File: src/rtl/sequence_generator.sv
// Serial test-pattern transmitter: synchronized, debounced push-button steps
// shift a loaded pattern out MSB-first, single-shot or looping.
module sequence_generator #(
    parameter int PATTERN_W       = 16,
    parameter int LEN_W           = $clog2(PATTERN_W + 1),
    parameter int DEBOUNCE_CYCLES = 500000
) (
    input  logic                 clk,
    input  logic                 reset,
    input  logic                 step_raw,
    input  logic                 load,
    input  logic [PATTERN_W-1:0] pattern_in,
    input  logic [LEN_W-1:0]     len_in,
    input  logic                 loop,
    output logic                 bit_out,
    output logic                 bit_strobe,
    output logic [LEN_W-1:0]     bit_index,
    output logic                 busy,
    output logic                 done
);

    localparam int CNT_W = (DEBOUNCE_CYCLES > 1) ? $clog2(DEBOUNCE_CYCLES) : 1;
    localparam logic [CNT_W-1:0] DB_LAST = CNT_W'(DEBOUNCE_CYCLES - 1);
    localparam logic [LEN_W-1:0] LEN_MAX = LEN_W'(PATTERN_W);

    typedef enum logic [1:0] {
        S_IDLE,
        S_READY,
        S_RUN,
        S_DONE
    } state_t;

    logic [1:0]       sync_q;
    logic [CNT_W-1:0] db_cnt;
    logic             db_level;
    logic             db_level_d;
    logic             step;

    state_t               state_q, state_n;
    logic [PATTERN_W-1:0] pat_q, pat_n;
    logic [LEN_W-1:0]     len_q, len_n;
    logic [LEN_W-1:0]     idx_q, idx_n;
    logic                 bit_q, bit_n;
    logic                 strobe_q, strobe_n;
    logic [LEN_W-1:0]     sel;
    logic [PATTERN_W-1:0] pat_shift;
    logic                 len_ok;

    // Debounce: level only follows the sample after DEBOUNCE_CYCLES consecutive disagreeing samples
    always_ff @(posedge clk or posedge reset) begin
        if (reset) begin
            sync_q     <= '0;
            db_cnt     <= '0;
            db_level   <= 1'b0;
            db_level_d <= 1'b0;
        end else begin
            sync_q     <= {sync_q[0], step_raw};
            db_level_d <= db_level;
            if (sync_q[1] == db_level) begin
                db_cnt <= '0;
            end else if (db_cnt == DB_LAST) begin
                db_level <= sync_q[1];
                db_cnt   <= '0;
            end else begin
                db_cnt <= db_cnt + CNT_W'(1);
            end
        end
    end

    assign step = db_level & ~db_level_d;

    always_ff @(posedge clk or posedge reset) begin
        if (reset) begin
            state_q  <= S_IDLE;
            pat_q    <= '0;
            len_q    <= '0;
            idx_q    <= '0;
            bit_q    <= 1'b0;
            strobe_q <= 1'b0;
        end else begin
            state_q  <= state_n;
            pat_q    <= pat_n;
            len_q    <= len_n;
            idx_q    <= idx_n;
            bit_q    <= bit_n;
            strobe_q <= strobe_n;
        end
    end

    assign len_ok    = (len_in != '0) && (len_in <= LEN_MAX);
    assign sel       = len_q - idx_q - LEN_W'(1);
    assign pat_shift = pat_q >> sel;

    always_comb begin
        state_n  = state_q;
        pat_n    = pat_q;
        len_n    = len_q;
        idx_n    = idx_q;
        bit_n    = bit_q;
        strobe_n = 1'b0;

        // A valid load always takes priority and swallows any coincident step
        if (load && len_ok) begin
            pat_n   = pattern_in;
            len_n   = len_in;
            idx_n   = '0;
            bit_n   = 1'b0;
            state_n = S_READY;
        end else if (step && (state_q == S_READY || state_q == S_RUN)) begin
            bit_n    = pat_shift[0];
            strobe_n = 1'b1;
            if (idx_q + LEN_W'(1) == len_q) begin
                if (loop) begin
                    idx_n   = '0;
                    state_n = S_RUN;
                end else begin
                    idx_n   = len_q;
                    state_n = S_DONE;
                end
            end else begin
                idx_n   = idx_q + LEN_W'(1);
                state_n = S_RUN;
            end
        end
    end

    assign bit_out    = bit_q;
    assign bit_strobe = strobe_q;
    assign bit_index  = idx_q;
    assign busy       = (state_q == S_READY) || (state_q == S_RUN);
    assign done       = (state_q == S_DONE);

endmodule

File: config.mk
export PLATFORM = ihp-sg13g2
export DESIGN_NAME = sequence_generator
export DESIGN_NICKNAME = d
export VERILOG_FILES = /design/src/rtl/sequence_generator.sv
export SDC_FILE = /design/constraint.sdc
export NUM_CORES = 1
export LEC_CHECK = 0
export ABC_AREA = 1
export BUFFER_PORTS_ARGS = -buffer_cell sg13g2_buf_1
export CAP_MARGIN = 0
export CORE_MARGIN = 20
export CORE_UTILIZATION = 59
export CTS_BUF_LIST = sg13g2_buf_2
export DETAILED_ROUTE_END_ITERATION = 12
export PLACE_DENSITY_LB_ADDON = 0.25
export SLEW_MARGIN = 20
export SYNTH_ARGS = -nofsm -noshare
export SYNTH_HDL_FRONTEND = slang
export SYNTH_SLANG_ARGS = --single-unit
File: constraint.sdc
create_clock -name clk -period 1.6 [get_ports clk]
set_input_delay 0 -clock clk [delete_from_list [all_inputs] [get_ports clk]]
set_output_delay 0 -clock clk [all_outputs]
set_load 0.02 [all_outputs]
==> results.txt, run 1 <==
Metal3 Use GR: 8.94%
Top cell type by total area after synthesis: dfrbpq_1
Gpl congestion: 0.489
Share of the synthesized area in the top cell type: 54.4%
Via density: 5.72
Setup Crit Path Kind: flop to flop
Drt wl/cell: 20.2 microns
TritonCTS Buffers: 9
Critical Path RT: 1.74 ns
Via count: 2267
Hold WC Path Type: input pin to flop
Syn Nets: 324
Metal4 Use GR: 0.415%
Vias in the first global route: 2262
Static Leak: 161 nW
Largest net degree at the start of global routing: 9
Slew @ Worst Pin: 0.282 ns
Congestion Overflow GR: 0
Critical path, cell by cell: inv_8 -> nor3_2 -> nand4_1 -> nor3_2 -> nand4_1 -> nor3_2 -> nand2_2 -> inv_2 -> nand2b_2 -> a21oi_2
Layout Cell Area excl Fill: 5750 sq um
Antenna violations before repair: 0
Crit-path slowest cell: dfrbpq_2
Gr usage total: 6.69%
Slew margin rel.: 88.7%
Residual DRC: 0
Final ANT Viol Nets: 0
Top_reg_cell synth: dfrbpq_1
Worst reg2reg setup slack: 0.07 ns
Mux contribution to synthesized area: 3.80%
ANT cells: 0
Synth-to-Final Area Change: 20.3%
DR iter-0 viols: 147
Final Skew: 0.00971 ns
Final HPWL DP: 5830 microns
Die area: 16900 sq um
First-pass GRT wire length: 13200 microns
CTS tree: built
Setup Viol. Count Final: 0
Peak fanout along the critical path: 5
Clock Tree Buf Depth: 2
DR pass1 iterations: 4
Core area: 7800 sq um
#FFs+latches synth: 53
Final Net Count: 421
Clock sink count: 53
CP dominant cell by count: nor3_2
Xor and xnor area share after synthesis: 3.65%
Largest cells by area after synthesis: dfrbpq_1, nor2_1, nand2_1
Compound-gate portion of the synthesized area: 9.68%
Metal2 Use GR: 18.8%
Pins over their fanout limit: 0
Simple-gate share of the synthesized area: 22.0%
Finished Core Util: 73.6%
Endpoint class of the critical path: flop
Routed WL: 7990 microns
Synthesized area per cell: 16.0 sq um
IR drop worst, VDD: 7.21 mV
Clk slew on worst S/H paths: 0.07 ns
Outcome: finished clean
Fmax: 0.654 GHz
CP startpoint kind: flop
Clk Latency, worst-skew pair: 0.26 ns
Layout cell share with drive strength beyond 1: 8.84%
Die X: 130 microns
Site Rows: 23
Slew Viols, Final: 0
Total I/O pin count: 35
H-tree depth: 3
Max-cap violations: 0
Pwr dens: 551 nW/um^2
Placed cell areas: 5150 sq um
Main combinational cell family by area after synthesis: simple AND/OR/NAND/NOR gates
Setup TNS: 0 ns
Port bufs: 34
Sequential area share after synthesis: 54.4%
Initial core utilization: 61.2%
Final Cycle Share: 95.6%
TAP cells: 0
Chip Height: 130 microns
Final Hold Fails: 0
Cell area after synthesis: 4780 sq um
CTS Root Buffer Type: buf_2
Grt peak-use layer: Metal2
Max incr delay on CP: 0.23 ns
Synthesis Warnings: 1
Crit path DAT: 1.67 ns
Unique masters post-synth: 27
Post-Synthesis Cells: 298
RSZ-0062 raised after global routing: true
Period minus WS final: 1.53 ns
[cells by family after synthesis]
| kind of cell | count (synthesis) |
|---|---|
| XOR/XNOR | 12 |
| AND/OR/NAND/NOR | 122 |
| AO/OA/AOI/OAI | 49 |
| buffers and inverters | 52 |
| flip-flops | 53 |
| multiplexers | 10 |
[registers in the layout (all words and copies together) (netlist names)]
| signal | flops |
|---|---|
| db_level | 1 |
| db_level_d | 1 |
| sync_q | 2 |
| state_q | 2 |
| len_q | 5 |
| pat_q | 16 |
| bit_out | 1 |
| db_cnt | 19 |
| bit_strobe | 1 |
| bit_index | 5 |
[routing by layer]
metal | wire length [microns] | part of all wire (%)
Metal3 | 2980 | 37
Metal4 | 293 | 3.7
Metal2 | 4720 | 59
Metal5 | 0 | 0
[worst max-delay path: cells and delay by family (launching register included)]
kind | cells | cell delay [ns]
AO/OA/AOI/OAI | 1 | 0.06
flip-flops | 1 | 0.23
buffers and inverters | 2 | 0.08
AND/OR/NAND/NOR | 7 | 1.04
[layout make-up]
| class | count | area [sq um] |
|---|---|---|
| inverter | 46 | 267 |
| timing repair buffer | 92 | 898 |
| fill | 361 | 2060 |
| clock buffer | 9 | 81.6 |
| sequential | 53 | 2610 |
| multi-input combinational | 193 | 1880 |
| clock inverter | 3 | 16.3 |
[synthesized netlist by cell type, types with 6 or more instances]
library cell   n
dfrbpq_1      53
inv_1         43
nor2_1        36
nand2_1       33
o21ai_1       23
a21oi_1       19
nor3_1        15
mux2_1        10
nand4_1        8
xnor2_1        7
buf_1          6
nand2b_1       6
[metrics by stage]
step	instances	hold WS, ns	worst slack (ns)	power, mW
6_report	396	0.123	0.0704	3.17
5_1_grt	396	0.0928	-0.0498	3.33
4_1_cts	384	0.105	0.0435	3.16
2_1_floorplan	298	0.0322	0.134	2.58
3_5_place_dp	348	0.0850	0.0701	2.76
3_3_place_gp	348	0.0845	0.150	2.75
[power breakdown]
group	internal (mW)	switching, mW	total [mW]
sequential	1.95	0.0802	2.03
clock	0.118	0.262	0.380
combinational	0.335	0.418	0.753
[final timing paths]
kind | start | endpoint | cells past startpoint
worst min-delay path | load | len_q[4] | 5
worst max register to register | db_cnt[2] | db_cnt[17] | 10
worst min register to register | sync_q[0] | sync_q[1] | 0
min in group asynchronous | reset | db_cnt[15] | 3
worst max-delay path | db_cnt[2] | db_cnt[17] | 10
max in group asynchronous | reset | bit_out | 5
[what timing repair did]
item,4_1_cts,5_1_grt
endpoints found under the hold margin,24,0
hold buffers,24,0
gates resized for setup,0,7
setup buffers,0,12
endpoints found under the setup margin,0,9
[cell usage in the layout (no fill, tap or decap), types with 3 or more instances in the layout]
cell type and n:
mux2_1 10, nor2b_1 5, dlygate4sd3_1 24, nand2_2 3
xor2_1 5, nor2_1 36, inv_1 46, buf_2 12
nand3_1 5, a21oi_1 19, a22oi_1 5, nor3_1 14
nand2b_1 6, o21ai_1 23, nand2_1 33, dfrbpq_1 47
xnor2_1 7, dfrbpq_2 6, buf_1 64, nor3_2 5
nand4_1 8
No activity file was read; power rests on OpenSTA's default activity.
==> inputs of run 2 (changes only) <==
--- a/config.mk
+++ b/config.mk
@@ -7,10 +7,10 @@
 export LEC_CHECK = 0
 export ABC_AREA = 1
 export BUFFER_PORTS_ARGS = -buffer_cell sg13g2_buf_1
-export CAP_MARGIN = 0
+export CAP_MARGIN = 10
 export CORE_MARGIN = 20
 export CORE_UTILIZATION = 59
-export CTS_BUF_LIST = sg13g2_buf_2
+export CTS_BUF_LIST = sg13g2_buf_8
 export DETAILED_ROUTE_END_ITERATION = 12
 export PLACE_DENSITY_LB_ADDON = 0.25
 export SLEW_MARGIN = 20
==> results.txt, run 2 (synthesis results as in run 1) <==
Final Skew: 0.00306 ns (was 0.00971 ns)
Commonest non-fill, non-tap cells in the layout: buf_1, dfrbpq_1, inv_1, nor2_1, nand2_1 (unchanged)
Setup WS pre-CTS: 0.0701 ns (unchanged)
CTS tree: built (unchanged)
Die X: 130 microns (unchanged)
Gpl congestion: 0.489 (unchanged)
First-pass GRT wire length: 12400 microns (was 13200 microns)
Crit-path slowest cell: dfrbpq_2 (unchanged)
Final-layout fill cell count: 394 (was 361)
Final HPWL DP: 5830 microns (unchanged)
TritonCTS Buffers: 9 (unchanged)
Port bufs: 34 (unchanged)
Total I/O pin count: 35 (unchanged)
Period minus WS final: 1.52 ns (was 1.53 ns)
Worst Hold Slack: 0.0114 ns (was 0.123 ns)
Pins over their fanout limit: 0 (unchanged)
Max reg flops: 19 (unchanged)
Via density: 5.85 (was 5.72)
Setup Viol. Count Final: 0 (unchanged)
Core area: 7800 sq um (unchanged)
Antenna violations before repair: 0 (unchanged)
Synth-to-Final Area Change: 15.1% (was 20.3%)
Hold WC Path Type: input pin to flop (unchanged)
Clk Latency, worst-skew pair: 0.17 ns (was 0.26 ns)
TAP cells: 0 (unchanged)
Clock Tree Buf Depth: 2 (unchanged)
Critical path, cell by cell: inv_8 -> nor3_2 -> nand4_1 -> nor3_2 -> nand4_1 -> nor3_2 -> buf_1 -> nand4_1 -> a21oi_1 (was inv_8 -> nor3_2 -> nand4_1 -> nor3_2 -> nand4_1 -> nor3_2 -> nand2_2 -> inv_2 -> nand2b_2 -> a21oi_2)
Final ANT Viol Nets: 0 (unchanged)
CTS Root Buffer Type: buf_8 (was buf_2)
Layout cell share with drive strength beyond 1: 9.43% (was 8.84%)
Congestion Overflow GR: 0 (unchanged)
Largest net degree at the start of global routing: 9 (unchanged)
ANT cells: 0 (unchanged)
Setup Crit Path Kind: flop to flop (unchanged)
Critical Path RT: 1.65 ns (was 1.74 ns)
Finished Core Util: 70.4% (was 73.6%)
Clk slew on worst S/H paths: 0.03 ns (was 0.07 ns)
H-tree depth: 3 (unchanged)
Routed WL: 7590 microns (was 7990 microns)
CP startpoint kind: flop (unchanged)
Site Rows: 23 (unchanged)
Final Cycle Share: 94.8% (was 95.6%)
Pwr dens: 636 nW/um^2 (was 551 nW/um^2)
Residual DRC: 0 (unchanged)
Max incr delay on CP: 0.21 ns (was 0.23 ns)
Reg with most FFs: db_cnt (unchanged)
Slew margin rel.: 88.8% (was 88.7%)
Fmax: 0.659 GHz (was 0.654 GHz)
Die area: 16900 sq um (unchanged)
Via count: 2169 (was 2267)
Clock sink count: 53 (unchanged)
Layout Cell Area excl Fill: 5500 sq um (was 5750 sq um)
Initial core utilization: 61.2% (unchanged)
Gr usage total: 6.33% (was 6.69%)
Crit path DAT: 1.56 ns (was 1.67 ns)
Final Net Count: 396 (was 421)
Final worst slack: 0.0835 ns (was 0.0704 ns)
DR iter-0 viols: 152 (was 147)
Vias in the first global route: 2132 (was 2262)
Max-cap violations: 0 (unchanged)
Slew @ Worst Pin: 0.281 ns (was 0.282 ns)
Static Leak: 170 nW (was 161 nW)
Endpoint class of the critical path: flop (unchanged)
RSZ-0062 raised after global routing: true (unchanged)
Slew Viols, Final: 0 (unchanged)
Regs by FF count: db_cnt x19, pat_q x16 (unchanged)
IR drop worst, VDD: 5.54 mV (was 7.21 mV)
Final Hold Fails: 0 (unchanged)
Most common cell after layout, fill and taps aside: buf_1 (unchanged)
Peak fanout along the critical path: 5 (unchanged)
Chip Height: 130 microns (unchanged)
Outcome: finished clean (unchanged)
DR pass1 iterations: 4 (unchanged)
Placed cell areas: 5150 sq um (unchanged)
Drt wl/cell: 20.4 microns (was 20.2 microns)
Setup TNS: 0 ns (unchanged)
[run 2: cell types whose count changed in the layout (fill, tap and decap cells not counted), sizes merged]
cell	change
buf	-3
dlygate4sd3	-22
[run 2: path summary, 6_finish.rpt]
kind,startpoint,to,slack (ns),depth (start not counted)
max,db_cnt[2],db_cnt[18],0.08,9
min,pattern_in[6],pat_q[6],0.01,3
max reg2reg,db_cnt[2],db_cnt[18],0.08,9
min reg2reg,sync_q[0],sync_q[1],0.20,0
max in group asynchronous,reset,pat_q[1],1.03,4
min in group asynchronous,reset,db_cnt[14],0.10,2
[run 2: final cells by class]
cell class                      count  area (sq um)  share of cell area (%)
Clock inverter                      3          16.3                   0.297
Inverter                           46           267                    4.85
Sequential cell                    53          2610                    47.4
Multi-Input combinational cell    193          1880                    34.1
Clock buffer                        9           212                    3.86
Timing Repair Buffer               67           519                    9.44
[run 2: stage by stage]
stage                     instances  power [mW]
after floorplan                 298        2.58
after global placement          348        2.75
after detailed placement        348        2.76
after CTS                       362        3.50
after global routing            371        3.67
final                           371        3.50
[run 2: timing repair]
action,CTS,global route
setup endpoints to repair,0,9
setup buffers,0,9
hold endpoints to repair,2,0
hold buffers,2,0
resized for setup,0,6
[run 2: metal layers]
layer	global-route usage, %	vias up	share of wire (%)	wire, microns
Metal1	-	1160	-	-
Metal2	17.5	959	58	4400
Metal3	8.96	50	38	2920
Metal4	0	0	3.6	272
Metal5	0	-	0	0
[run 2: power by group]
group / internal, mW / total, mW / switching (mW)
Combinational: 0.307 / 0.713 / 0.407
Clock: 0.420 / 0.733 / 0.313
Sequential: 1.97 / 2.05 / 0.0796
Total: 2.70 / 3.50 / 0.800
[run 2: worst max-delay path: cells and delay by family, from the launching register on]
family / cells / cell delay (ns)
AOI/OAI and AO/OA: 1 / 0.09
DFF: 1 / 0.21
buffers and inverters: 2 / 0.14
and+or+nand+nor: 6 / 0.95
==> inputs of run 3 (changes only) <==
--- a/config.mk
+++ b/config.mk
@@ -12,7 +12,7 @@
 export CORE_UTILIZATION = 59
 export CTS_BUF_LIST = sg13g2_buf_8
 export DETAILED_ROUTE_END_ITERATION = 12
-export PLACE_DENSITY_LB_ADDON = 0.25
+export PLACE_DENSITY = 0.91
 export SLEW_MARGIN = 20
 export SYNTH_ARGS = -nofsm -noshare
 export SYNTH_HDL_FRONTEND = slang
==> results.txt, run 3 (synthesis results as in run 1) <==
IR drop worst, VDD: 3.11 mV (was 5.54 mV)
Peak fanout along the critical path: 7 (was 5)
Via count: 2227 (was 2169)
TritonCTS Buffers: 9 (unchanged)
Pwr dens: 644 nW/um^2 (was 636 nW/um^2)
Antenna violations before repair: 0 (unchanged)
Fmax: 0.650 GHz (was 0.659 GHz)
WL Metal2: 4880 microns (was 4400 microns)
TAP cells: 0 (unchanged)
Final Net Count: 401 (was 396)
Synth-to-Final Area Change: 15.9% (was 15.1%)
Clk slew on worst S/H paths: 0.03 ns (about the same)
Residual DRC: 0 (unchanged)
Most common cell after layout, fill and taps aside: buf_1 (unchanged)
Hold WC Path Type: input pin to flop (unchanged)
Static Leak: 178 nW (was 170 nW)
Routed WL: 8460 microns (was 7590 microns)
Total I/O pin count: 35 (unchanged)
Final Skew: 0.00216 ns (was 0.00306 ns)
Max-cap violations: 0 (unchanged)
First-pass GRT wire length: 13400 microns (was 12400 microns)
Gr usage total: 6.86% (was 6.33%)
Slew @ Worst Pin: 0.310 ns (was 0.281 ns)
Die area: 16900 sq um (unchanged)
Setup TNS: 0 ns (unchanged)
Max reg flops: 19 (unchanged)
Final Hold Fails: 0 (unchanged)
Pins over their fanout limit: 0 (unchanged)
Commonest non-fill, non-tap cells in the layout: buf_1, dfrbpq_1, inv_1, nor2_1, nand2_1 (unchanged)
CTS Root Buffer Type: buf_8 (unchanged)
Core area: 7800 sq um (unchanged)
Largest net degree at the start of global routing: 9 (unchanged)
Chip Height: 130 microns (unchanged)
Critical Path RT: 1.63 ns (was 1.65 ns)
Clock sink count: 53 (unchanged)
Site Rows: 23 (unchanged)
CP startpoint kind: flop (unchanged)
Endpoint class of the critical path: flop (unchanged)
Final HPWL DP: 6250 microns (was 5830 microns)
Slew Viols, Final: 0 (unchanged)
Final Cycle Share: 96.2% (was 94.8%)
Port bufs: 34 (unchanged)
Setup Viol. Count Final: 0 (unchanged)
CTS tree: built (unchanged)
ANT cells: 0 (unchanged)
Slew margin rel.: 87.6% (was 88.8%)
Die X: 130 microns (unchanged)
WL Metal3: 3180 microns (was 2920 microns)
Reg with most FFs: db_cnt (unchanged)
Outcome: finished clean (unchanged)
Clock Tree Buf Depth: 2 (unchanged)
DR iter-0 viols: 180 (was 152)
DR pass1 iterations: 4 (unchanged)
Final ANT Viol Nets: 0 (unchanged)
RSZ-0062 raised after global routing: true (unchanged)
H-tree depth: 3 (unchanged)
DR top layer: Metal5 (was Metal4)
Regs by FF count: db_cnt x19, pat_q x16 (unchanged)
Crit path DAT: 1.57 ns (was 1.56 ns)
Worst Hold Slack: 0.0148 ns (was 0.0114 ns)
Gpl congestion: 0.499 (was 0.489)
Vias in the first global route: 2164 (was 2132)
Congestion Overflow GR: 0 (unchanged)
Drt wl/cell: 22.5 microns (was 20.4 microns)
Initial core utilization: 61.2% (unchanged)
PnR Total Power: 3.57 mW (was 3.50 mW)
Setup Crit Path Kind: flop to flop (unchanged)
Clk Latency, worst-skew pair: 0.17 ns (about the same)
Via density: 5.92 (was 5.85)
Metal4 wire length: 375 microns (was 272 microns)
Period minus WS final: 1.54 ns (was 1.52 ns)
Finished Core Util: 70.9% (was 70.4%)
Worst reg2reg setup slack: 0.06 ns (was 0.08 ns)
Layout cell share with drive strength beyond 1: 7.98% (was 9.43%)
==> run 3: cell count changes in the layout (fill, tap and decap cells not counted), sizes merged <==
cell	change
buf	+3
dlygate4sd3	+2
==> run 3: worst max-delay path, cell delays in order (launching register included) <==
cell	delay, ns
dfrbpq_1	0.26
nand2_1	0.11
buf_1	0.13
o21ai_1	0.13
nand4_1	0.15
nor2_1	0.10
inv_1	0.10
nor2_1	0.13
inv_1	0.08
o21ai_1	0.10
nand2_1	0.06
o21ai_1	0.05
==> run 3: final timing paths <==
| kind | start | endpoint | cells past startpoint |
|---|---|---|---|
| worst min-delay path | pattern_in[14] | pat_q[14] | 3 |
| min in group asynchronous | reset | pat_q[8] | 2 |
| max in group asynchronous | reset | len_q[2] | 4 |
| worst min register to register | sync_q[0] | sync_q[1] | 0 |
| worst max-delay path | bit_index[1] | bit_index[3] | 11 |
| worst max register to register | bit_index[1] | bit_index[3] | 11 |
==> run 3: timing repair <==
item                                    4_1_cts  5_1_grt
hold buffers                                  4        0
hold endpoints to repair                      4        0
resized for setup                             0        5
endpoints found under the setup margin        0       11
setup buffers                                 0       12
==> run 3: metal layers <==
layer / vias up / track usage, %
Metal5: - / 0
Metal2: 989 / 19.5
Metal3: 72 / 9.23
Metal1: 1164 / -
Metal4: 2 / 0.138
==> run 3: report_power, final <==
group	internal [mW]	switching (mW)	total [mW]
combinational	0.321	0.471	0.792
clock	0.420	0.313	0.732
sequential	1.97	0.0749	2.04
total	2.71	0.859	3.57
==> run 3: per-stage QoR <==
stage	area (sq um)	cells	worst slack, ns
final	5540	376	0.0608
after global routing	5540	376	-0.0595
after CTS	5430	364	0.0550
after detailed placement	5140	348	0.0697
after global placement	5140	348	0.130
after floorplan	4780	298	0.134
==> run 3: area by class of cell <==
type	instances	area (sq um)
flip-flops and latches	53	2600
clock inverters	3	16.3
fillers	339	2270
inverters	46	267
clock buffers	9	212
repair buffers	72	561
multi-input cells	193	1880
